### src/rtl/trace_dump_sequencer_pkg.sv
// -----------------------------------------------------------------------------
// trace_dump_sequencer_pkg
//   Shared definitions for the trace/dump engine: record tag codes, halt-cause
//   codes, top-level state encoding, read-stage phase encoding and a small
//   elaboration-time helper.
//   No ports (package).
// -----------------------------------------------------------------------------
package trace_dump_sequencer_pkg;

    typedef enum logic [1:0] {
        TAG_PC  = 2'b00,
        TAG_REG = 2'b01,
        TAG_MEM = 2'b10,
        TAG_END = 2'b11
    } tag_e;

    typedef enum logic [1:0] {
        CAUSE_NONE    = 2'b00,
        CAUSE_HALT    = 2'b01,
        CAUSE_TIMEOUT = 2'b10
    } cause_e;

    typedef enum logic [2:0] {
        ST_IDLE,
        ST_RUN,
        ST_DUMP_REG,
        ST_DUMP_MEM,
        ST_END,
        ST_DONE
    } state_e;

    typedef enum logic [1:0] {
        RD_IDLE,
        RD_CAPTURE,
        RD_VALID
    } rd_phase_e;

    function automatic int max_int(input int a, input int b);
        return (a > b) ? a : b;
    endfunction

endpackage

### src/rtl/trace_read_stage.sv
// -----------------------------------------------------------------------------
// trace_read_stage
//   Walks a block of consecutive addresses of a synchronous-read storage and
//   turns each word into one valid/ready record. Read data arrives one cycle
//   after the address; it is captured into a holding register that stays
//   stable until the consumer accepts it.
// Ports
//   clk          in   clock
//   reset        in   synchronous, active-low reset
//   start_i      in   pulse: load base_i/count_i and issue the first read
//   base_i       in   first address of the block
//   count_i      in   number of words in the block (>=1)
//   rdata_i      in   read data for the address issued in the previous cycle
//   raddr_o      out  read address presented this cycle
//   out_ready_i  in   consumer ready
//   out_valid_o  out  holding register contains a record
//   out_data_o   out  holding register contents
//   last_o       out  final record of the block is accepted this cycle
// -----------------------------------------------------------------------------
module trace_read_stage
    import trace_dump_sequencer_pkg::*;
#(
    parameter int DATA_W = 32,
    parameter int AW     = 16,
    parameter int CNT_W  = 6
) (
    input  logic              clk,
    input  logic              reset,
    input  logic              start_i,
    input  logic [AW-1:0]     base_i,
    input  logic [CNT_W-1:0]  count_i,
    input  logic [DATA_W-1:0] rdata_i,
    output logic [AW-1:0]     raddr_o,
    input  logic              out_ready_i,
    output logic              out_valid_o,
    output logic [DATA_W-1:0] out_data_o,
    output logic              last_o
);

    rd_phase_e         phase_q, phase_d;
    logic [AW-1:0]     addr_q, addr_d;
    logic [CNT_W-1:0]  remaining_q, remaining_d;
    logic [DATA_W-1:0] data_q, data_d;
    logic              fire;

    always_comb begin
        // NOTE: every next-state value defaults to its register first, so no
        // path through the case below can infer a latch.
        phase_d     = phase_q;
        addr_d      = addr_q;
        remaining_d = remaining_q;
        data_d      = data_q;
        fire        = (phase_q == RD_VALID) && out_ready_i;
        last_o      = fire && (remaining_q == CNT_W'(1));

        if (start_i) begin
            phase_d     = RD_CAPTURE;
            addr_d      = base_i;
            remaining_d = count_i;
        end else begin
            case (phase_q)
                RD_CAPTURE: begin
                    data_d  = rdata_i;
                    phase_d = RD_VALID;
                end
                RD_VALID: begin
                    if (fire) begin
                        if (last_o) begin
                            phase_d = RD_IDLE;
                        end else begin
                            addr_d      = addr_q + AW'(1);
                            remaining_d = remaining_q - CNT_W'(1);
                            phase_d     = RD_CAPTURE;
                        end
                    end
                end
                default: ;
            endcase
        end
    end

    // The next address goes out in the accepting cycle itself, so its data is
    // ready to capture in the following cycle: two cycles per record.
    assign raddr_o     = addr_d;
    assign out_valid_o = (phase_q == RD_VALID);
    assign out_data_o  = data_q;

    always_ff @(posedge clk) begin
        if (!reset) begin
            phase_q     <= RD_IDLE;
            addr_q      <= '0;
            remaining_q <= '0;
            // NOTE: the holding register is a single word, not a memory, and
            // is cleared so that nothing stale survives a reset.
            data_q      <= '0;
        end else begin
            // NOTE: sequential state is updated with non-blocking assignments only.
            phase_q     <= phase_d;
            addr_q      <= addr_d;
            remaining_q <= remaining_d;
            data_q      <= data_d;
        end
    end

endmodule

### src/rtl/trace_dump_sequencer.sv
// -----------------------------------------------------------------------------
// trace_dump_sequencer
//   Trace/dump engine for the single-cycle datapath machine. While running it
//   streams one PC record per retired cycle; on halt (halt instruction or
//   cycle timeout) it stalls the machine and reads out the register file and
//   a data-memory window, then one END record carrying the run cycle count.
// Ports
//   clk         in   clock, rising edge
//   reset       in   synchronous, active-low reset
//   start       in   level, sampled only in IDLE
//   pc, inst    in   machine PC and instruction at that PC
//   cpu_stall   out  hold machine state this cycle
//   rf_raddr    out  register-file read address  / rf_rdata  in (1-cycle latency)
//   mem_raddr   out  data-memory read address    / mem_rdata in (1-cycle latency)
//   out_valid   out  record valid                / out_ready in
//   out_tag     out  00 PC, 01 REG, 10 MEM, 11 END
//   out_data    out  record payload
//   done        out  dump finished, held until reset
//   halt_cause  out  00 none, 01 halt instruction, 10 timeout
// -----------------------------------------------------------------------------
module trace_dump_sequencer
    import trace_dump_sequencer_pkg::*;
#(
    parameter int                    DATA_W     = 32,
    parameter int                    NUM_REGS   = 32,
    parameter int                    MEM_ADDR_W = 16,
    parameter logic [MEM_ADDR_W-1:0] MEM_BASE   = 16'h4000,
    parameter int                    MEM_WORDS  = 4,
    parameter logic [DATA_W-1:0]     HALT_INST  = '0,
    parameter int                    TIMEOUT    = 64,
    parameter int                    TRACE_PC   = 1,
    localparam int                   RF_AW      = (NUM_REGS > 1) ? $clog2(NUM_REGS) : 1
) (
    input  logic                  clk,
    input  logic                  reset,
    input  logic                  start,
    input  logic [DATA_W-1:0]     pc,
    input  logic [DATA_W-1:0]     inst,
    output logic                  cpu_stall,
    output logic [RF_AW-1:0]      rf_raddr,
    input  logic [DATA_W-1:0]     rf_rdata,
    output logic [MEM_ADDR_W-1:0] mem_raddr,
    input  logic [DATA_W-1:0]     mem_rdata,
    output logic                  out_valid,
    input  logic                  out_ready,
    output logic [1:0]            out_tag,
    output logic [DATA_W-1:0]     out_data,
    output logic                  done,
    output logic [1:0]            halt_cause
);

    // One read stage serves both phases, so its address is wide enough for either.
    localparam int AW    = max_int(RF_AW, MEM_ADDR_W);
    localparam int CNT_W = $clog2(max_int(NUM_REGS, MEM_WORDS) + 1);
    localparam int CYC_W = $clog2(TIMEOUT + 1);

    state_e           state_q;
    cause_e           cause_q;
    logic [CYC_W-1:0] cycles_q;
    logic             done_q;

    logic              run_step, halt_inst, halt_time, halt_now;
    logic              start_reg, start_mem;
    logic              rd_start, rd_valid, rd_last;
    logic [AW-1:0]     rd_base, rd_raddr;
    logic [CNT_W-1:0]  rd_count;
    logic [DATA_W-1:0] rd_rdata, rd_data;

    // Output mux and stall. The PC record is combinational from pc so the
    // machine only loses a cycle when the consumer is not ready.
    always_comb begin
        out_valid = 1'b0;
        out_tag   = TAG_PC;
        out_data  = '0;
        cpu_stall = 1'b0;
        case (state_q)
            ST_RUN: begin
                if (TRACE_PC != 0) begin
                    out_valid = 1'b1;
                    out_data  = pc;
                end
                cpu_stall = out_valid & ~out_ready;
            end
            ST_DUMP_REG: begin
                out_valid = rd_valid;
                out_tag   = TAG_REG;
                out_data  = rd_data;
                cpu_stall = 1'b1;
            end
            ST_DUMP_MEM: begin
                out_valid = rd_valid;
                out_tag   = TAG_MEM;
                out_data  = rd_data;
                cpu_stall = 1'b1;
            end
            ST_END: begin
                out_valid = 1'b1;
                out_tag   = TAG_END;
                out_data  = DATA_W'(cycles_q);
                cpu_stall = 1'b1;
            end
            ST_DONE: cpu_stall = 1'b1;
            default: ;
        endcase
    end

    // Counting and halt detection only happen on cycles the machine retires.
    assign run_step  = (state_q == ST_RUN) && !cpu_stall;
    assign halt_inst = (inst == HALT_INST);
    assign halt_time = (cycles_q == CYC_W'(TIMEOUT - 1));
    assign halt_now  = run_step && (halt_inst || halt_time);

    // The register read is issued in the halting cycle and the memory read in
    // the cycle the last register record is accepted, so no idle cycle is lost.
    assign start_reg = halt_now;
    assign start_mem = (state_q == ST_DUMP_REG) && rd_last && (MEM_WORDS != 0);
    assign rd_start  = start_reg || start_mem;
    assign rd_base   = start_mem ? AW'(MEM_BASE) : '0;
    assign rd_count  = start_mem ? CNT_W'(MEM_WORDS) : CNT_W'(NUM_REGS);
    assign rd_rdata  = (state_q == ST_DUMP_MEM) ? mem_rdata : rf_rdata;

    // Memory addresses wrap naturally by keeping only the low MEM_ADDR_W bits.
    assign rf_raddr  = (start_reg || (state_q == ST_DUMP_REG && !start_mem))
                       ? rd_raddr[RF_AW-1:0] : '0;
    assign mem_raddr = (start_mem || state_q == ST_DUMP_MEM)
                       ? rd_raddr[MEM_ADDR_W-1:0] : '0;

    assign done       = done_q;
    assign halt_cause = cause_q;

    trace_read_stage #(
        .DATA_W (DATA_W),
        .AW     (AW),
        .CNT_W  (CNT_W)
    ) u_read (
        .clk         (clk),
        .reset       (reset),
        .start_i     (rd_start),
        .base_i      (rd_base),
        .count_i     (rd_count),
        .rdata_i     (rd_rdata),
        .raddr_o     (rd_raddr),
        .out_ready_i (out_ready),
        .out_valid_o (rd_valid),
        .out_data_o  (rd_data),
        .last_o      (rd_last)
    );

    always_ff @(posedge clk) begin
        if (!reset) begin
            state_q  <= ST_IDLE;
            cause_q  <= CAUSE_NONE;
            cycles_q <= '0;
            done_q   <= 1'b0;
        end else begin
            case (state_q)
                ST_IDLE: begin
                    if (start) state_q <= ST_RUN;
                end
                ST_RUN: begin
                    if (run_step) begin
                        cycles_q <= cycles_q + CYC_W'(1);
                        if (halt_now) begin
                            // Halt instruction wins when both fire together.
                            cause_q <= halt_inst ? CAUSE_HALT : CAUSE_TIMEOUT;
                            state_q <= ST_DUMP_REG;
                        end
                    end
                end
                ST_DUMP_REG: begin
                    if (rd_last) state_q <= (MEM_WORDS != 0) ? ST_DUMP_MEM : ST_END;
                end
                ST_DUMP_MEM: begin
                    if (rd_last) state_q <= ST_END;
                end
                ST_END: begin
                    if (out_ready) begin
                        state_q <= ST_DONE;
                        done_q  <= 1'b1;
                    end
                end
                ST_DONE: ;
                default: state_q <= ST_IDLE;
            endcase
        end
    end

endmodule

### config.mk
export PLATFORM = ihp-sg13g2
export DESIGN_NAME = trace_dump_sequencer
export DESIGN_NICKNAME = d
export VERILOG_FILES = /design/src/rtl/trace_dump_sequencer_pkg.sv /design/src/rtl/trace_read_stage.sv /design/src/rtl/trace_dump_sequencer.sv
export SDC_FILE = /design/constraint.sdc
export NUM_CORES = 1
export LEC_CHECK = 0
export ABC_CLOCK_PERIOD_IN_PS = 3700
export BUFFER_PORTS_ARGS = -buffer_cell sg13g2_buf_2
export CORE_AREA = 17 17 116 168
export CTS_CLUSTER_DIAMETER = 40
export DETAILED_ROUTE_END_ITERATION = 8
export DIE_AREA = 0 0 133 185
export PLACE_DENSITY = 0.87
export SETUP_SLACK_MARGIN = 0.3
export SYNTH_ARGS = -nofsm -noshare
export SYNTH_HDL_FRONTEND = slang
export SYNTH_SLANG_ARGS = --single-unit
### constraint.sdc
create_clock -name clk -period 3.7 [get_ports clk]
set_input_delay 0 -clock clk [delete_from_list [all_inputs] [get_ports clk]]
set_output_delay 0 -clock clk [all_outputs]
set_load 0.02 [all_outputs]
### ihp-sg13g2_excerpts/config.mk
# Excerpt of ihp-sg13g2/config.mk
# The design's config.mk overrides what is set with ?=.
export DONT_USE_CELLS += \
sg13g2_lgcp_1 \
sg13g2_sighold \
sg13g2_slgcp_1 \
sg13g2_dfrbp_2
export MIN_ROUTING_LAYER    ?= Metal2
export MAX_ROUTING_LAYER    ?= Metal5
### ihp-sg13g2_excerpts/tech.lef
# Excerpt of ihp-sg13g2/lef/sg13g2_tech.lef
LAYER Metal1
  TYPE ROUTING ;
  DIRECTION HORIZONTAL ;
  PITCH 0.42 ;
  WIDTH 0.16 ;
END Metal1
LAYER Metal2
  TYPE ROUTING ;
  DIRECTION VERTICAL ;
  PITCH 0.48 ;
  WIDTH 0.20 ;
END Metal2
LAYER Metal3
  TYPE ROUTING ;
  DIRECTION HORIZONTAL ;
  PITCH 0.42 ;
  WIDTH 0.20 ;
END Metal3
LAYER Metal4
  TYPE ROUTING ;
  DIRECTION VERTICAL ;
  PITCH 0.48 ;
  WIDTH 0.20 ;
END Metal4
LAYER Metal5
  TYPE ROUTING ;
  DIRECTION HORIZONTAL ;
  PITCH 0.42 ;
  WIDTH 0.20 ;
END Metal5
# Excerpt of ihp-sg13g2/lef/sg13g2_stdcell.lef
SITE CoreSite
  CLASS CORE ;
  SIZE 0.48 BY 3.78 ;
END CoreSite
### ihp-sg13g2_excerpts/setRC.tcl
# Excerpt of ihp-sg13g2/setRC.tcl
# Resistance in kohm and capacitance in pF, per um of wire. Final timing uses extracted values instead.
set_layer_rc -layer Metal2 -resistance 2.53519E-03 -capacitance 1.69121E-04
set_layer_rc -layer Metal3 -resistance 1.54329E-03 -capacitance 1.82832E-04
set_layer_rc -layer Metal4 -resistance 6.31424E-04 -capacitance 1.66454E-04
set_layer_rc -layer Metal5 -resistance 6.84051E-04 -capacitance 8.57431E-05
set_wire_rc -signal -resistance 2.07259E-03 -capacitance 1.73072E-04
set_wire_rc -clock -resistance 2.48603E-03 -capacitance 1.44812E-04
### ihp-sg13g2_excerpts/cells.lib
/* Excerpt of the cell library that the flow read, with its values unchanged. It holds, for a
   selection of cell families, the type with the most instances after synthesis (run 1). It also
   covers part of the worst setup path after synthesis (run 1). Delay tables are given for some arcs
   of that path, cut to the rows and columns near its slews and loads. Where several tables fit an
   arc's edges, the slowest sets its delay; tables that set no delay on this path are left out. The
   other tables are samples, cut to their first index points. Everything else is left out. */
/* ihp-sg13g2/lib/sg13g2_stdcell_typ_1p20V_25C.lib */
library (sg13g2_stdcell_typ_1p20V_25C) {
  delay_model : table_lookup;
  capacitive_load_unit (1,pf);
  leakage_power_unit : "1pW";
  time_unit : "1ns";
  voltage_unit : "1V";
  nom_temperature : 25;
  nom_voltage : 1.2;
  operating_conditions (sg13g2_stdcell_typ_1p20V_25C) {
    process : 1;
    temperature : 25;
    voltage : 1.2;
  }
  lu_table_template (TIMING_DELAY_7x7ds1) {
    variable_1 : input_net_transition;
    variable_2 : total_output_net_capacitance;
  }
  power_lut_template (passive_POWER_7x1ds1) {
    variable_1 : input_transition_time;
  }
  cell (sg13g2_a221oi_1) {
    area : 14.5152;
    pin (Y) {
      direction : "output";
      function : "!((A1*A2)+(B1*B2)+C1)";
      max_capacitance : 0.3;
      timing () {
        related_pin : "B2";
        timing_sense : negative_unate;
        timing_type : combinational;
        when : "(A1 * !A2 * B1 * !C1)";
        cell_rise (TIMING_DELAY_7x7ds1) {
          index_1 ("0.0186, 0.0966");
          index_2 ("0.001, 0.0234");
          values ( \
            "0.107336, 0.3069", \
            "0.136267, 0.33759" \
          );
        }
      }
    }
    pin (A1) {
      direction : "input";
      capacitance : 0.00296655;
    }
    pin (A2) {
      direction : "input";
      capacitance : 0.00300247;
    }
    pin (B1) {
      direction : "input";
      capacitance : 0.00292453;
    }
    pin (B2) {
      direction : "input";
      capacitance : 0.00302059;
    }
    pin (C1) {
      direction : "input";
      capacitance : 0.0028559;
    }
  }
  cell (sg13g2_and2_2) {
    area : 10.8864;
    pin (X) {
      direction : "output";
      function : "(A*B)";
      max_capacitance : 0.6;
      timing () {
        related_pin : "B";
        timing_sense : positive_unate;
        timing_type : combinational;
        cell_fall (TIMING_DELAY_7x7ds1) {
          index_1 ("0.0186, 0.0966, 0.174");
          index_2 ("0.001, 0.0468");
          values ( \
            "0.074497, 0.139171", \
            "0.114146, 0.179688", \
            "0.142229, 0.209803" \
          );
        }
      }
    }
    pin (A) {
      direction : "input";
      capacitance : 0.00253864;
    }
    pin (B) {
      direction : "input";
      capacitance : 0.00255322;
    }
  }
  cell (sg13g2_buf_16) {
    area : 45.36;
    pin (X) {
      direction : "output";
      function : "A";
      max_capacitance : 4.8;
      timing () {
        related_pin : "A";
        timing_sense : positive_unate;
        timing_type : combinational;
        cell_fall (TIMING_DELAY_7x7ds1) {
          index_1 ("0.0186, 0.0966");
          index_2 ("0.001, 0.3744, 0.624");
          values ( \
            "0.0631229, 0.12956, 0.165312", \
            "0.100157, 0.167888, 0.203552" \
          );
        }
      }
    }
    pin (A) {
      direction : "input";
      capacitance : 0.0170499;
    }
  }
  cell (sg13g2_buf_4) {
    area : 14.5152;
    pin (X) {
      direction : "output";
      function : "A";
      max_capacitance : 1.2;
      timing () {
        related_pin : "A";
        timing_sense : positive_unate;
        timing_type : combinational;
        cell_fall (TIMING_DELAY_7x7ds1) {
          index_1 ("0.0186, 0.0966, 0.174");
          index_2 ("0.001, 0.0936");
          values ( \
            "0.0624446, 0.126646", \
            "0.0998451, 0.165055", \
            "0.124525, 0.191821" \
          );
        }
      }
    }
    pin (A) {
      direction : "input";
      capacitance : 0.00370215;
    }
  }
  cell (sg13g2_dfrbpq_1) {
    area : 48.9888;
    cell_leakage_power : 510.516;
    pin (Q) {
      direction : "output";
      function : "IQ";
      max_capacitance : 0.3;
      timing () {
        related_pin : "CLK";
        timing_sense : non_unate;
        timing_type : rising_edge;
        cell_fall (TIMING_DELAY_7x7ds1) {
          index_1 ("0.0186, 0.0966");
          index_2 ("0.001, 0.0234");
          values ( \
            "0.154285, 0.209118", \
            "0.191894, 0.246853" \
          );
        }
      }
    }
    pin (CLK) {
      direction : "input";
      capacitance : 0.00276968;
      internal_power () {
        rise_power (passive_POWER_7x1ds1) {
          index_1 ("0.0186, 0.0966, 0.174");
          values ( \
            "0.0110468, 0.0106605, 0.0106869" \
          );
        }
      }
    }
    pin (D) {
      direction : "input";
      capacitance : 0.00141962;
    }
    pin (RESET_B) {
      direction : "input";
      capacitance : 0.00508666;
    }
    ff (IQ,IQN) {
      clear : "RESET_B'";
      clocked_on : "CLK";
      next_state : "D";
    }
  }
  cell (sg13g2_inv_1) {
    area : 5.4432;
    cell_leakage_power : 63.0032;
    pin (Y) {
      direction : "output";
      function : "!(A)";
      max_capacitance : 0.3;
    }
    pin (A) {
      direction : "input";
      capacitance : 0.00286745;
    }
  }
  cell (sg13g2_nand2b_1) {
    area : 9.072;
    pin (Y) {
      direction : "output";
      function : "!(!A_N*B)";
      max_capacitance : 0.3;
      timing () {
        related_pin : "A_N";
        timing_sense : positive_unate;
        timing_type : combinational;
        cell_fall (TIMING_DELAY_7x7ds1) {
          index_1 ("0.0186, 0.0966");
          index_2 ("0.001, 0.0234");
          values ( \
            "0.0626503, 0.158686", \
            "0.0948581, 0.191487" \
          );
        }
      }
    }
    pin (A_N) {
      direction : "input";
      capacitance : 0.00224218;
    }
    pin (B) {
      direction : "input";
      capacitance : 0.00302537;
    }
  }
  cell (sg13g2_nor2_1) {
    area : 7.2576;
    cell_leakage_power : 82.9235;
    pin (Y) {
      direction : "output";
      function : "!(A+B)";
      max_capacitance : 0.3;
    }
    pin (A) {
      direction : "input";
      capacitance : 0.00304068;
    }
    pin (B) {
      direction : "input";
      capacitance : 0.00291906;
    }
  }
  cell (sg13g2_nor4_2) {
    area : 21.7728;
    pin (Y) {
      direction : "output";
      function : "!(A+B+C+D)";
      max_capacitance : 0.6;
      timing () {
        related_pin : "C";
        timing_sense : negative_unate;
        timing_type : combinational;
        cell_rise (TIMING_DELAY_7x7ds1) {
          index_1 ("0.0186, 0.0966");
          index_2 ("0.001, 0.0468");
          values ( \
            "0.0914896, 0.366506", \
            "0.115165, 0.392629" \
          );
        }
      }
    }
    pin (A) {
      direction : "input";
      capacitance : 0.00575888;
    }
    pin (B) {
      direction : "input";
      capacitance : 0.00571716;
    }
    pin (C) {
      direction : "input";
      capacitance : 0.00567206;
    }
    pin (D) {
      direction : "input";
      capacitance : 0.00553397;
    }
  }
}
The excerpt's cells in the synthesized netlist (run 1)
cells by type
  library cell                   number  total area (µm²)
  nor2_1                         82      595.1
  dfrbpq_1                       69      3380.2
  inv_1                          66      359.3
  a221oi_1                       32      464.5
  nand2b_1                       6       54.4
  buf_16                         4       181.4
  buf_4                          4       58.1
  nor4_2                         1       21.8
  and2_2                         1       10.9
  types not in the excerpt (23)  250     2794.8
  total                          515     7920.5

Cell delays on the worst setup path before layout (run 1)
No wires, ideal clock.

start of the path
  path type = reg2reg
  clock arrival at the launching flip-flop = 0.0000 ns

arcs
  library cell  timing arc  edge in and out  input transition (ns)  output load (pF)  arc delay (ns)
  dfrbpq_1      CLK->Q      rise->fall       0.0000                 0.0095            0.1662
  nand2b_1      A_N->Y      fall->fall       0.0390                 0.0115            0.1162
  nor4_2        C->Y        fall->rise       0.0818                 0.0176            0.2108
  nand4_1       D->Y        rise->fall       0.2111                 0.0036            0.1543
  buf_4         A->X        fall->fall       0.0886                 0.0250            0.1129
  and2_2        B->X        fall->fall       0.0359                 0.0168            0.1056
  buf_16        A->X        fall->fall       0.0414                 0.0651            0.0854
  buf_16        A->X        fall->fall       0.0288                 0.0298            0.0731
  a221oi_1      B2->Y       fall->rise       0.0219                 0.0014            0.1122

end of the path
  arrival = 1.1367 ns
  required time = 3.5622 ns
  setup slack = 2.4255 ns

==> results by group, run 1 <==
Run status
  – Failing checks: fanout limit
  – Status: finished with violations

Timing
  – Slew headroom: 84.6%
  – Worst setup margin: 1.75 ns
  – Tcrit/Tclk final: 52.6%
  – Worst-Margin Slew: 0.385 ns
  – Max-fanout violation count: 1
  – Fmax: 0.513 GHz
  – Slew Viols, Final: 0
  – Hold Violations, Final: 0
  – Unrepaired setup endpoints after global routing: no
  – Total negative slack: 0 ns
  – Layout Skew: 0.00910 ns
  – Setup violators final: 0
  – Final min period: 1.95 ns

Placed design
  – Placed Area: 9940 um^2
  – RD Place Congestion: 0.581
  – Pre-CTS setup slack: 1.76 ns
  – Post-DP HPWL: 16.8 mm
  – Port bufs: 191
  – Cell Count Post-Placement: 775

Power
  – Psw: 0.365 mW
  – Maximum VDD drop: 1.97 mV
  – Clock power share: 43.4%
  – Leak Pwr: 304 nW
  – Pint: 1.75 mW
  – Seq pwr share: 48.1%
  – Power Density: 196 nW/um^2
  – Switch share: 17.3%
  – Logic gate share of total power: 8.6%

Detailed routing
  – Initial DRC Count: 387
  – Via count: 4602
  – DR WL/cell: 25.0 um
  – DRT Wirelength: 20.2 mm
  – DRC: 0
  – DRT Pass-1 Iters: 4
  – Metal4 wire len: 1.20 mm
  – Routed Metal3 length: 7.23 mm
  – Vias per inst: 5.71
  – Final ANT Viol Nets: 0
  – Metal2 WL: 11.7 mm

Setup path
  – Crit-path cells: buf_1, nor2b_1, nand2_1, buf_1, buf_1, buf_1, mux2_1, nor2_1, a221oi_1
  – CP Capture Type: flop
  – Top cell family by delay on the critical path: buffers and inverters
  – Critical Path AT: 2.09 ns
  – WS Path Type: flop to flop
  – Levels on crit path: 9
  – Startpoint types: flop
  – Worst Path Required: 3.84 ns
  – CP max FO: 8
  – Crit path top cell by count: buf_1
  – Slowest stage delay, CP: 0.25 ns
  – R2R Setup Slk: 1.75 ns
  – Worst Path Buf+Inv: 4
  – Slowest cell on crit path: nor2b_1
  – Reg-to-reg endpoint: u_read.out_data_o[14]$_SDFFE_PN0P_
  – FF-to-FF Start: state_q[1]$_SDFFE_PN0P_
  – Register-to-Register Path Depth: 9

CTS
  – H-tree depth: 4
  – CTS tree: done
  – Worst-path clk slew: 0.03 ns
  – Clk buf depth: 2
  – Clock latency on the worst-skew pair: 0.29 ns
  – Post-cts resize count: 0
  – CTS Buf Count: 17
  – Post-CTS Setup Repair Bufs: 0
  – CTS Hold Bufs: 3
  – CTS Root Buffer Type: buf_8
  – CTS Sinks: 69

GRT
  – Gr usage total: 11.3%
  – GR Overflow Total: 0
  – Vias in the first global route: 4613
  – Largest net degree at the start of global routing: 17
  – Initial antenna violation count: 0
  – First-pass GRT wire length: 31.1 mm

Synth
  – Ys flop type: dfrbpq_1
  – FF+latch count, synth: 69
  – Seq/Total Area, Yosys: 42.7%
  – Largest cells by area after synthesis: dfrbpq_1 43%, nor2_1 7.5%, mux2_1 7.3%, a221oi_1 5.9%, inv_1 4.5%
  – Mean Syn Cell Area: 15.4 um^2
  – Post-synthesis cell count: 515
  – Mapped Area: 7920 um^2
  – Yosys top cell by area: dfrbpq_1
  – Yosys top cell area share: 42.7%
  – Cell variety after synth: 32
  – Synth warnings: 1

Worst hold path
  – Hold crit path type: input pin to flop
  – Hold Path Cell Cnt: 6
  – Hold Startpoint: inst[11]
  – Hold path endpoint: halt_cause[0]$_SDFFE_PN0P_

Layout
  – Commonest non-fill, non-tap cells in the layout: 191 x buf_2, 82 x nor2_1, 77 x inv_1
  – Fraction of layout cells with a size suffix above 1: 26.2%
  – Antenna cells: 0
  – P&R area growth vs syn: 36.3%
  – Post-route insts no fill: 806
  – Leading cell type in the layout, fill and taps excluded: buf_2
  – Nets: 929
  – Post-Layout Inst Area: 10800 um^2

Die
  – FP Rows: 39
  – Tapcells: 0
  – Initial Utilization: 54.6%
  – Full die area: 24600 um^2
  – Die H: 185 um
  – Total core area: 14500 um^2
  – I/O pin count: 192
  – Die Wd: 133 um

Run
  – Max_cap viols: 0
## power by group through the flow
stage	logic, mW	clock network (mW)	registers [mW]
after floorplan	0.0868	0	1.03
after global placement	0.170	0	1.03
after detailed placement	0.175	0	1.03
after CTS	0.178	0.929	1.02
after global routing	0.196	0.963	1.02
final	0.182	0.918	1.02
## flip-flops by register name, indices dropped and copies added, names as in the netlist
register and flops:
done 1, state_q 3, cycles_q 7, u_read.addr_q 16, u_read.out_data_o 32, u_read.phase_q 2
halt_cause 2, u_read.remaining_q 6
## worst register-to-register path: stages (launching register included)
cell      delay, ns
dfrbpq_1       0.18
buf_1          0.15
nor2b_1        0.25
nand2_1        0.23
buf_1          0.21
buf_1          0.21
buf_1          0.23
mux2_1         0.18
nor2_1         0.04
a221oi_1       0.14
## per-layer routing
metal | GRT usage (%) | vias up | share of wire, %
Metal4 | 0.421 | 2 | 5.9
Metal2 | 32.2 | 2066 | 58
Metal3 | 14.9 | 183 | 36
Metal5 | 0 | - | 0.040
Metal1 | - | 2351 | -
## synthesized netlist by cell type (all sizes together) (3+ instances only)
master / instances
nor2: 82
dfrbpq: 69
inv: 67
buf: 43
a221oi: 32
a22oi: 32
mux2: 32
o21ai: 18
nor4: 17
nand3: 16
a21oi: 15
xnor2: 15
nand4: 13
nor3: 13
nand2: 12
xor2: 11
nor2b: 7
nand2b: 6
and2: 4
or3: 3
## metrics by stage
step | total power [mW] | utilization (%) | hold slack (ns)
2_1_floorplan | 1.11 | - | 0.116
3_3_place_gp | 1.20 | 68.5 | 0.201
3_5_place_dp | 1.20 | 68.5 | 0.210
4_1_cts | 2.12 | 74.4 | 0.0000630
5_1_grt | 2.18 | 74.4 | 0.0103
6_report | 2.12 | 74.4 | 0.0287
## kinds of logic after synthesis
logic type | synth area share [%]
AO/OA/AOI/OAI | 14.3
XOR/XNOR | 4.76
buffers and inverters | 11.3
flip-flops | 42.7
multiplexers | 7.33
other | 0.0916
AND/OR/NAND/NOR | 19.5
## how the worst max path moves through the flow
stage,slack [ns],from,to
6_report,1.75,state_q[1]$_SDFFE_PN0P_,u_read.out_data_o[14]$_SDFFE_PN0P_
5_1_grt,1.56,state_q[1]$_SDFFE_PN0P_,u_read.out_data_o[14]$_SDFFE_PN0P_
4_1_cts,1.78,state_q[1]$_SDFFE_PN0P_,u_read.out_data_o[14]$_SDFFE_PN0P_
3_5_place_dp,1.76,state_q[1]$_SDFFE_PN0P_,u_read.out_data_o[14]$_SDFFE_PN0P_
3_3_place_gp,1.90,state_q[1]$_SDFFE_PN0P_,u_read.out_data_o[15]$_SDFFE_PN0P_
2_1_floorplan,2.43,state_q[1]$_SDFFE_PN0P_,u_read.out_data_o[15]$_SDFFE_PN0P_
## area by class of cell
type,count,area [um^2]
fillers,668,3710
multi-input cells,335,3640
flip-flops and latches,69,3380
repair buffers,238,2100
clock buffers,17,749
tie cells,69,501
inverters,67,367
clock inverters,11,59.9
No activity file was read; power rests on OpenSTA's default activity.
==> run 2: changes to the inputs <==
--- a/config.mk
+++ b/config.mk
@@ -5,13 +5,14 @@
 export SDC_FILE = /design/constraint.sdc
 export NUM_CORES = 1
 export LEC_CHECK = 0
-export ABC_CLOCK_PERIOD_IN_PS = 3700
+export ABC_AREA = 1
+export ABC_CLOCK_PERIOD_IN_PS = 1750
 export BUFFER_PORTS_ARGS = -buffer_cell sg13g2_buf_2
-export CORE_AREA = 17 17 116 168
+export CORE_AREA = 17 17 124 179
 export CTS_CLUSTER_DIAMETER = 40
 export DETAILED_ROUTE_END_ITERATION = 8
-export DIE_AREA = 0 0 133 185
-export PLACE_DENSITY = 0.87
+export DIE_AREA = 0 0 141 196
+export PLACE_DENSITY = 0.77
 export SETUP_SLACK_MARGIN = 0.3
 export SYNTH_ARGS = -nofsm -noshare
 export SYNTH_HDL_FRONTEND = slang
==> constraint.sdc (replaced) <==
create_clock -name clk -period 1.75 [get_ports clk]
set_input_delay 0 -clock clk [delete_from_list [all_inputs] [get_ports clk]]
set_output_delay 0 -clock clk [all_outputs]
set_load 0.02 [all_outputs]
==> run 2 against run 1 <==
The run ends with fanout limit, setup timing unresolved. Synthesized area decreased by 6.0%. Clock power up 110%. Count of clock-buffer cells in the layout did not move. Sequential share of layout area shrank 6.8 points. Synthesized cell count up 8.3%. Design area rose by 29%. Critical path type is now flop to primary output. Critical endpoint is now mem_raddr[15]. Largest cell class is now non-clock buffers. Highest routed layer unchanged.
==> results by group, run 2 <==
Run status
  – Status: finished with violations (unchanged)
  – Failing checks: fanout limit, setup timing (was fanout limit)

Detailed routing
  – Vias per inst: 5.66 (was 5.71)
  – DR WL/cell: 27.4 um (was 25.0 um)
  – Via count: 5934 (was 4602)
  – DRT Pass-1 Iters: 5 (was 4)
  – Initial DRC Count: 426 (was 387)
  – DRC: 0 (unchanged)
  – Final ANT Viol Nets: 0 (unchanged)
  – DRT Wirelength: 28.7 mm (was 20.2 mm)

Setup path
  – Register-to-Register Path Depth: 13 (was 9)
  – Top cell family by delay on the critical path: simple AND/OR/NAND/NOR gates (was buffers and inverters)
  – Slowest stage delay, CP: 0.21 ns (was 0.25 ns)
  – WS Path Type: flop to primary output (was flop to flop)
  – R2R Setup Slk: -0.08 ns (was 1.75 ns)
  – Levels on crit path: 12 (was 9)
  – CP max FO: 3 (was 8)
  – Crit-path cells: nand2_1, nor2_2, nand4_1, buf_4, nor3_2, nand4_1, buf_2, nor3_2, nand3_1, xor2_1, nor2_1, buf_2 (was buf_1, nor2b_1, nand2_1, buf_1, buf_1, buf_1, mux2_1, nor2_1, a221oi_1)
  – Slowest cell on crit path: dfrbpq_1 (was nor2b_1)
  – Worst Path Required: 1.75 ns (was 3.84 ns)
  – FF-to-FF Start: u_read.addr_q[3]$_SDFF_PN0_ (was state_q[1]$_SDFFE_PN0P_)
  – Worst Path Buf+Inv: 3 (was 4)
  – Reg-to-reg endpoint: u_read.addr_q[15]$_SDFF_PN0_ (was u_read.out_data_o[14]$_SDFFE_PN0P_)
  – Startpoint types: flop (unchanged)
  – Critical Path AT: 2.02 ns (was 2.09 ns)
  – CP Capture Type: primary output (was flop)

Placed design
  – Post-DP HPWL: 16.2 mm (was 16.8 mm)
  – Placed Area: 9840 um^2 (was 9940 um^2)
  – Pre-CTS setup slack: 0.0745 ns (was 1.76 ns)
  – Port bufs: 191 (unchanged)
  – RD Place Congestion: 0.620 (was 0.581)

Worst hold path
  – Hold Path Cell Cnt: 4 (was 6)
  – Hold path endpoint: u_read.out_data_o[7]$_SDFFE_PN0P_ (was halt_cause[0]$_SDFFE_PN0P_)
  – Hold Startpoint: mem_rdata[7] (was inst[11])
  – Hold crit path type: input pin to flop (unchanged)

Die
  – Tapcells: 0 (unchanged)
  – Initial Utilization: 44.0% (was 54.6%)
  – Die H: 196 um (was 185 um)
  – FP Rows: 42 (was 39)
  – Full die area: 27600 um^2 (was 24600 um^2)
  – Die Wd: 141 um (was 133 um)
  – Total core area: 16900 um^2 (was 14500 um^2)
  – I/O pin count: 192 (unchanged)

Synth
  – Yosys top cell by area: dfrbpq_1 (unchanged)
  – Count leader, synth: o21ai_1 (was nor2_1)
  – Mean Syn Cell Area: 13.3 um^2 (was 15.4 um^2)
  – Post-synthesis cell count: 558 (was 515)
  – Cell variety after synth: 26 (was 32)
  – Top cells by count, synth: 97 x o21ai_1, 74 x nand2_1, 69 x dfrbpq_1 (was 82 x nor2_1, 69 x dfrbpq_1, 66 x inv_1)
  – Ys flop type: dfrbpq_1 (unchanged)
  – Largest cells by area after synthesis: dfrbpq_1 45%, o21ai_1 12%, nand2_1 7.2%, a21oi_1 6.0%, nor2_1 5.9% (was dfrbpq_1 43%, nor2_1 7.5%, mux2_1 7.3%, a221oi_1 5.9%, inv_1 4.5%)
  – Mapped Area: 7450 um^2 (was 7920 um^2)
  – Seq/Total Area, Yosys: 45.4% (was 42.7%)
  – Synth warnings: 1 (unchanged)
  – Yosys top cell area share: 45.4% (was 42.7%)
  – FF+latch count, synth: 69 (unchanged)

Timing
  – Hold Violations, Final: 0 (unchanged)
  – Slew headroom: 91.1% (was 84.6%)
  – Max-fanout violation count: 1 (unchanged)
  – Tcrit/Tclk final: 116%
  – Layout Skew: 0.00709 ns (was 0.00910 ns)
  – Setup violators final: 22 (was 0)
  – Unrepaired setup endpoints after global routing: yes (was no)
  – Total negative slack: -1.47 ns (was 0 ns)
  – Slew Viols, Final: 0 (unchanged)
  – Worst setup margin: -0.272 ns (was 1.75 ns)
  – Final hold slack: 0.0244 ns (was 0.0287 ns)
  – Fmax: 0.495 GHz
  – Worst-Margin Slew: 0.223 ns (was 0.385 ns)
  – Final min period: 2.02 ns

Layout
  – Antenna cells: 0 (unchanged)
  – Post-Layout Inst Area: 13900 um^2 (was 10800 um^2)
  – Nets: 1172 (was 929)
  – Leading cell type in the layout, fill and taps excluded: buf_2 (unchanged)
  – P&R area growth vs syn: 86.4% (was 36.3%)
  – Max reg flops: 32 (unchanged)
  – Fraction of layout cells with a size suffix above 1: 35.7% (was 26.2%)
  – Commonest non-fill, non-tap cells in the layout: 224 x buf_2, 100 x buf_1, 97 x o21ai_1 (was 191 x buf_2, 82 x nor2_1, 77 x inv_1)

GRT
  – Initial antenna violation count: 0 (unchanged)
  – GR Overflow Total: 0 (unchanged)
  – Largest net degree at the start of global routing: 17 (unchanged)
  – First-pass GRT wire length: 37.9 mm (was 31.1 mm)
  – Vias in the first global route: 5438 (was 4613)
  – Gr usage total: 12.3% (was 11.3%)

Power
  – Leak Pwr: 346 nW (was 304 nW)
  – Maximum VDD drop: 6.71 mV (was 1.97 mV)
  – Power Density: 413 nW/um^2 (was 196 nW/um^2)
  – Total design power: 5.74 mW (was 2.12 mW)

CTS
  – CTS Root Buffer Type: buf_8 (unchanged)
  – CTS Sinks: 69 (unchanged)
  – CTS tree: done (unchanged)
  – Worst-path clk slew: 0.03 ns (about the same)
  – H-tree depth: 4 (unchanged)
  – CTS Buf Count: 17 (unchanged)
  – Clk buf depth: 2 (unchanged)
  – Clock latency on the worst-skew pair: 0.29 ns (about the same)

Run
  – Max_cap viols: 0 (unchanged)
[run 2: cell types whose count changed after synthesis, sizes merged, moves of 30 or more]
| cell | previous run | this run |
|---|---|---|
| o21ai | 18 | 97 |
| nand2 | 12 | 75 |
| a21oi | 15 | 49 |
| a22oi | 32 | 0 |
| mux2 | 32 | 0 |
| a221oi | 32 | 2 |
[run 2: worst min-delay path, delay by kind of cell]
kind | cells | cell delay, ns
AO/OA/AOI/OAI | 2 | 0.13
AND/OR/NAND/NOR | 1 | 0.09
buffers and inverters | 1 | 0.06
[run 2: layout make-up]
type                       instances  area [um^2]
timing repair buffer             427         4990
sequential                        69         3400
fill                             593         3040
tie                               69          501
clock inverter                    11         59.9
inverter                          65          405
multi-input combinational        391         3780
clock buffer                      17          749
[run 2: through the flow]
stage	utilization, %	instances
5_1_grt	82.0	1049
3_5_place_dp	58.2	838
3_3_place_gp	58.2	838
2_1_floorplan	-	626
4_1_cts	76.0	1013
6_report	82.0	1049
[run 2: cells by family (layout without fill, tap and decap cells)]
family	Yosys count	in the layout	share of synthesized area (%)
other	1	69	0.0974
DFF	69	69	45.4
xor gates and xnor gates	12	12	2.34
and+or+nand+nor	231	231	25.8
buffers and inverters	97	520	8.19
AOI/OAI and AO/OA	148	148	18.2
[run 2: worst max path at each step]
| stage | slack (ns) | end | from |
|---|---|---|---|
| 3_5_place_dp | 0.07 | u_read.addr_q[15]$_SDFF_PN0_ | u_read.phase_q[0]$_SDFFE_PN0P_ |
| 6_report | -0.27 | mem_raddr[15] | u_read.addr_q[3]$_SDFF_PN0_ |
| 3_3_place_gp | 0.19 | mem_raddr[15] | u_read.addr_q[1]$_SDFF_PN0_ |
| 5_1_grt | -0.34 | mem_raddr[15] | u_read.addr_q[1]$_SDFF_PN0_ |
| 4_1_cts | -0.04 | mem_raddr[15] | u_read.addr_q[3]$_SDFF_PN0_ |
| 2_1_floorplan | 0.27 | u_read.addr_q[15]$_SDFF_PN0_ | u_read.addr_q[1]$_SDFF_PN0_ |
[run 2: what timing repair did]
| action | CTS | global route |
|---|---|---|
| setup endpoints to repair | 83 | 102 |
| endpoints found under the hold margin | 34 | 0 |
| pin swaps | 37 | 47 |
| setup buffers | 81 | 36 |
| resized for setup | 96 | 111 |
| hold buffers | 66 | 0 |
[run 2: metal layers]
| metal | global-route usage [%] | up-vias | wire (um) |
|---|---|---|---|
| Metal5 | 0 | - | 22 |
| Metal1 | - | 2796 | - |
| Metal4 | 2.11 | 2 | 3790 |
| Metal3 | 15.9 | 446 | 9900 |
| Metal2 | 33.3 | 2690 | 15000 |
[run 2: power by group]
part,internal [mW],switching [mW]
Clock,1.38,0.574
Sequential,2.21,0.0417
Combinational,0.600,0.926
==> run 3: changes to the inputs <==
--- a/config.mk
+++ b/config.mk
@@ -5,13 +5,12 @@
 export SDC_FILE = /design/constraint.sdc
 export NUM_CORES = 1
 export LEC_CHECK = 0
-export ABC_AREA = 1
 export ABC_CLOCK_PERIOD_IN_PS = 1750
 export BUFFER_PORTS_ARGS = -buffer_cell sg13g2_buf_2
-export CORE_AREA = 17 17 124 179
+export CORE_AREA = 17 17 126 182
 export CTS_CLUSTER_DIAMETER = 40
 export DETAILED_ROUTE_END_ITERATION = 8
-export DIE_AREA = 0 0 141 196
+export DIE_AREA = 0 0 143 199
 export PLACE_DENSITY = 0.77
 export SETUP_SLACK_MARGIN = 0.3
 export SYNTH_ARGS = -nofsm -noshare
==> run 3 against run 2 <==
The flow finishes with violations (fanout limit). Via count down 19%. Worst hold slack worse by 0.0047 ns. Cell count down 18%. Clock power about the same. Maximum frequency up 35%. Design area down 17%. Highest routed layer is now Metal4.
==> results by group, run 3 (synthesized netlist as in run 1, its figures left out) <==
Run status
  – Status: finished with violations (unchanged)
  – Failing checks: fanout limit (was fanout limit, setup timing)

Run
  – Max_cap viols: 0 (unchanged)

Timing
  – Slew headroom: 86.0% (was 91.1%)
  – Worst-Margin Slew: 0.352 ns (was 0.223 ns)
  – Slew Viols, Final: 0 (unchanged)
  – Hold Violations, Final: 0 (unchanged)
  – Setup violators final: 0 (was 22)
  – Unrepaired setup endpoints after global routing: yes (unchanged)
  – Max-fanout violation count: 1 (unchanged)
  – Layout Skew: 0.00633 ns (was 0.00709 ns)
  – Tcrit/Tclk final: 85.3% (was 116%)
  – Final min period: 1.49 ns (was 2.02 ns)
  – Fmax: 0.670 GHz (was 0.495 GHz)
  – Final hold slack: 0.0197 ns (was 0.0244 ns)
  – Total negative slack: 0 ns (was -1.47 ns)

Layout
  – Antenna cells: 0 (unchanged)
  – Leading cell type in the layout, fill and taps excluded: buf_2 (unchanged)
  – Max reg flops: 32 (unchanged)
  – Nets: 984 (was 1172)
  – Commonest non-fill, non-tap cells in the layout: 207 x buf_2, 80 x nor2_1, 77 x inv_1 (was 224 x buf_2, 100 x buf_1, 97 x o21ai_1)
  – Post-route insts no fill: 861 (was 1049)
  – P&R area growth vs syn: 46.1% (was 86.4%)
  – Fraction of layout cells with a size suffix above 1: 31.7% (was 35.7%)

Setup path
  – FF-to-FF Start: state_q[0]$_SDFFE_PN0P_ (was u_read.addr_q[3]$_SDFF_PN0_)
  – Worst Setup SP: u_read.phase_q[1]$_SDFFE_PP0P_ (was u_read.addr_q[3]$_SDFF_PN0_)
  – CP max FO: 4 (was 3)
  – R2R Setup Slk: 0.31 ns (was -0.08 ns)
  – Critical Path AT: 1.49 ns (was 2.02 ns)
  – CP Capture Type: primary output (unchanged)
  – Worst Path Required: 1.75 ns (about the same)
  – Startpoint types: flop (unchanged)
  – Register-to-Register Path Depth: 8 (was 13)
  – Reg-to-reg endpoint: u_read.out_data_o[25]$_SDFFE_PN0P_ (was u_read.addr_q[15]$_SDFF_PN0_)
  – WS Path Type: flop to primary output (unchanged)

Die
  – Die Wd: 143 um (was 141 um)
  – Tapcells: 0 (unchanged)
  – FP Rows: 43 (was 42)
  – Die H: 199 um (was 196 um)
  – Initial Utilization: 44.9% (was 44.0%)
  – Full die area: 28500 um^2 (was 27600 um^2)
  – I/O pin count: 192 (unchanged)
  – Total core area: 17600 um^2 (was 16900 um^2)

Power
  – Switch share: 17.2% (was 26.9%)
  – Psw: 0.770 mW (was 1.54 mW)
  – Power Density: 388 nW/um^2 (was 413 nW/um^2)
  – Total design power: 4.49 mW (was 5.74 mW)
  – Maximum VDD drop: 17.1 mV (was 6.71 mV)
  – Leak Pwr: 463 nW (was 346 nW)
  – Pint: 3.72 mW (was 4.19 mW)
  – Clock power share: 43.1% (was 34.1%)
  – Logic gate share of total power: 8.9% (was 26.6%)
  – Seq pwr share: 48.0% (was 39.2%)

CTS
  – Clk buf depth: 2 (unchanged)
  – Clock latency on the worst-skew pair: 0.29 ns (about the same)
  – CTS Buf Count: 17 (unchanged)
  – H-tree depth: 4 (unchanged)
  – CTS tree: done (unchanged)
  – CTS Root Buffer Type: buf_8 (unchanged)
  – Worst-path clk slew: 0.03 ns (about the same)
  – CTS Sinks: 69 (unchanged)

GRT
  – GR Overflow Total: 0 (unchanged)
  – Vias in the first global route: 4700 (was 5438)
  – Largest net degree at the start of global routing: 17 (unchanged)
  – First-pass GRT wire length: 31.5 mm (was 37.9 mm)
  – Gr usage total: 9.79% (was 12.3%)
  – Initial antenna violation count: 0 (unchanged)

Worst hold path
  – Hold crit path type: input pin to flop (unchanged)
  – Hold Startpoint: inst[11] (was mem_rdata[7])
  – Hold Path Cell Cnt: 6 (was 4)
  – Hold path endpoint: halt_cause[0]$_SDFFE_PN0P_ (was u_read.out_data_o[7]$_SDFFE_PN0P_)

Detailed routing
  – Vias per inst: 5.57 (was 5.66)
  – DR WL/cell: 25.0 um (was 27.4 um)
  – Via count: 4796 (was 5934)
  – DRC: 0 (unchanged)
  – DRT Pass-1 Iters: 4 (was 5)
  – Initial DRC Count: 191 (was 426)
  – Final ANT Viol Nets: 0 (unchanged)
  – DRT Wirelength: 21.5 mm (was 28.7 mm)

Placed design
  – Port bufs: 191 (unchanged)
  – Post-DP HPWL: 16.9 mm (was 16.2 mm)
  – RD Place Congestion: 0.631 (was 0.620)
  – Cell Count Post-Placement: 780 (was 838)
run 3: layout make-up:
cell class / count / area, um^2
Fill cell: 873 / 6060
Clock inverter: 11 / 59.9
Sequential cell: 69 / 3400
Inverter: 67 / 367
Multi-Input combinational cell: 335 / 3760
Timing Repair Buffer: 293 / 2750
Clock buffer: 17 / 749
Tie cell: 69 / 501
run 3: metal layers:
| layer | wire (um) | vias up | GRT usage [%] |
|---|---|---|---|
| Metal1 | - | 2465 | - |
| Metal2 | 12300 | 2161 | 26.1 |
| Metal3 | 8260 | 170 | 14.0 |
| Metal4 | 973 | 0 | 0.286 |
| Metal5 | 0 | - | 0 |
run 3: repair_timing:
action / CTS / global route
pin swaps: 8 / 27
setup endpoints to repair: 76 / 95
resized for setup: 18 / 57
endpoints found under the hold margin: 1 / 0
cloned: 0 / 0
hold buffers: 1 / 0
setup buffers: 13 / 39
run 3: power by group through the flow:
stage / clock network [mW] / registers, mW / logic [mW]
2_1_floorplan: 0 / 2.17 / 0.183
3_3_place_gp: 0 / 2.17 / 0.366
3_5_place_dp: 0 / 2.17 / 0.372
4_1_cts: 1.97 / 2.15 / 0.380
5_1_grt: 2.03 / 2.15 / 0.431
6_report: 1.94 / 2.15 / 0.399
run 3: how the worst max path moves through the flow:
stage                                               to  slack (ns)
floorplan           u_read.out_data_o[15]$_SDFFE_PN0P_        0.48
global placement    u_read.out_data_o[15]$_SDFFE_PN0P_        0.28
detailed placement  u_read.out_data_o[17]$_SDFFE_PN0P_        0.16
CTS                                       mem_raddr[9]        0.28
global route                             mem_raddr[15]        0.18
finish                                   mem_raddr[15]        0.26
run 3: through the flow:
step	setup slack, ns	cell area, um^2	util (%)
finish	0.257	11600	65.7
global route	0.180	11600	65.7
CTS	0.284	11000	62.3
detailed placement	0.158	10000	56.7
global placement	0.282	10000	56.7
floorplan	0.475	8420	-
run 3: worst max-delay path, stage by stage, from the launching register on:
cell      delay (ns)
dfrbpq_2        0.20
nand3b_1        0.12
a21o_1          0.15
buf_2           0.10
or4_1           0.23
o21ai_1         0.19
a21oi_2         0.12
buf_8           0.10
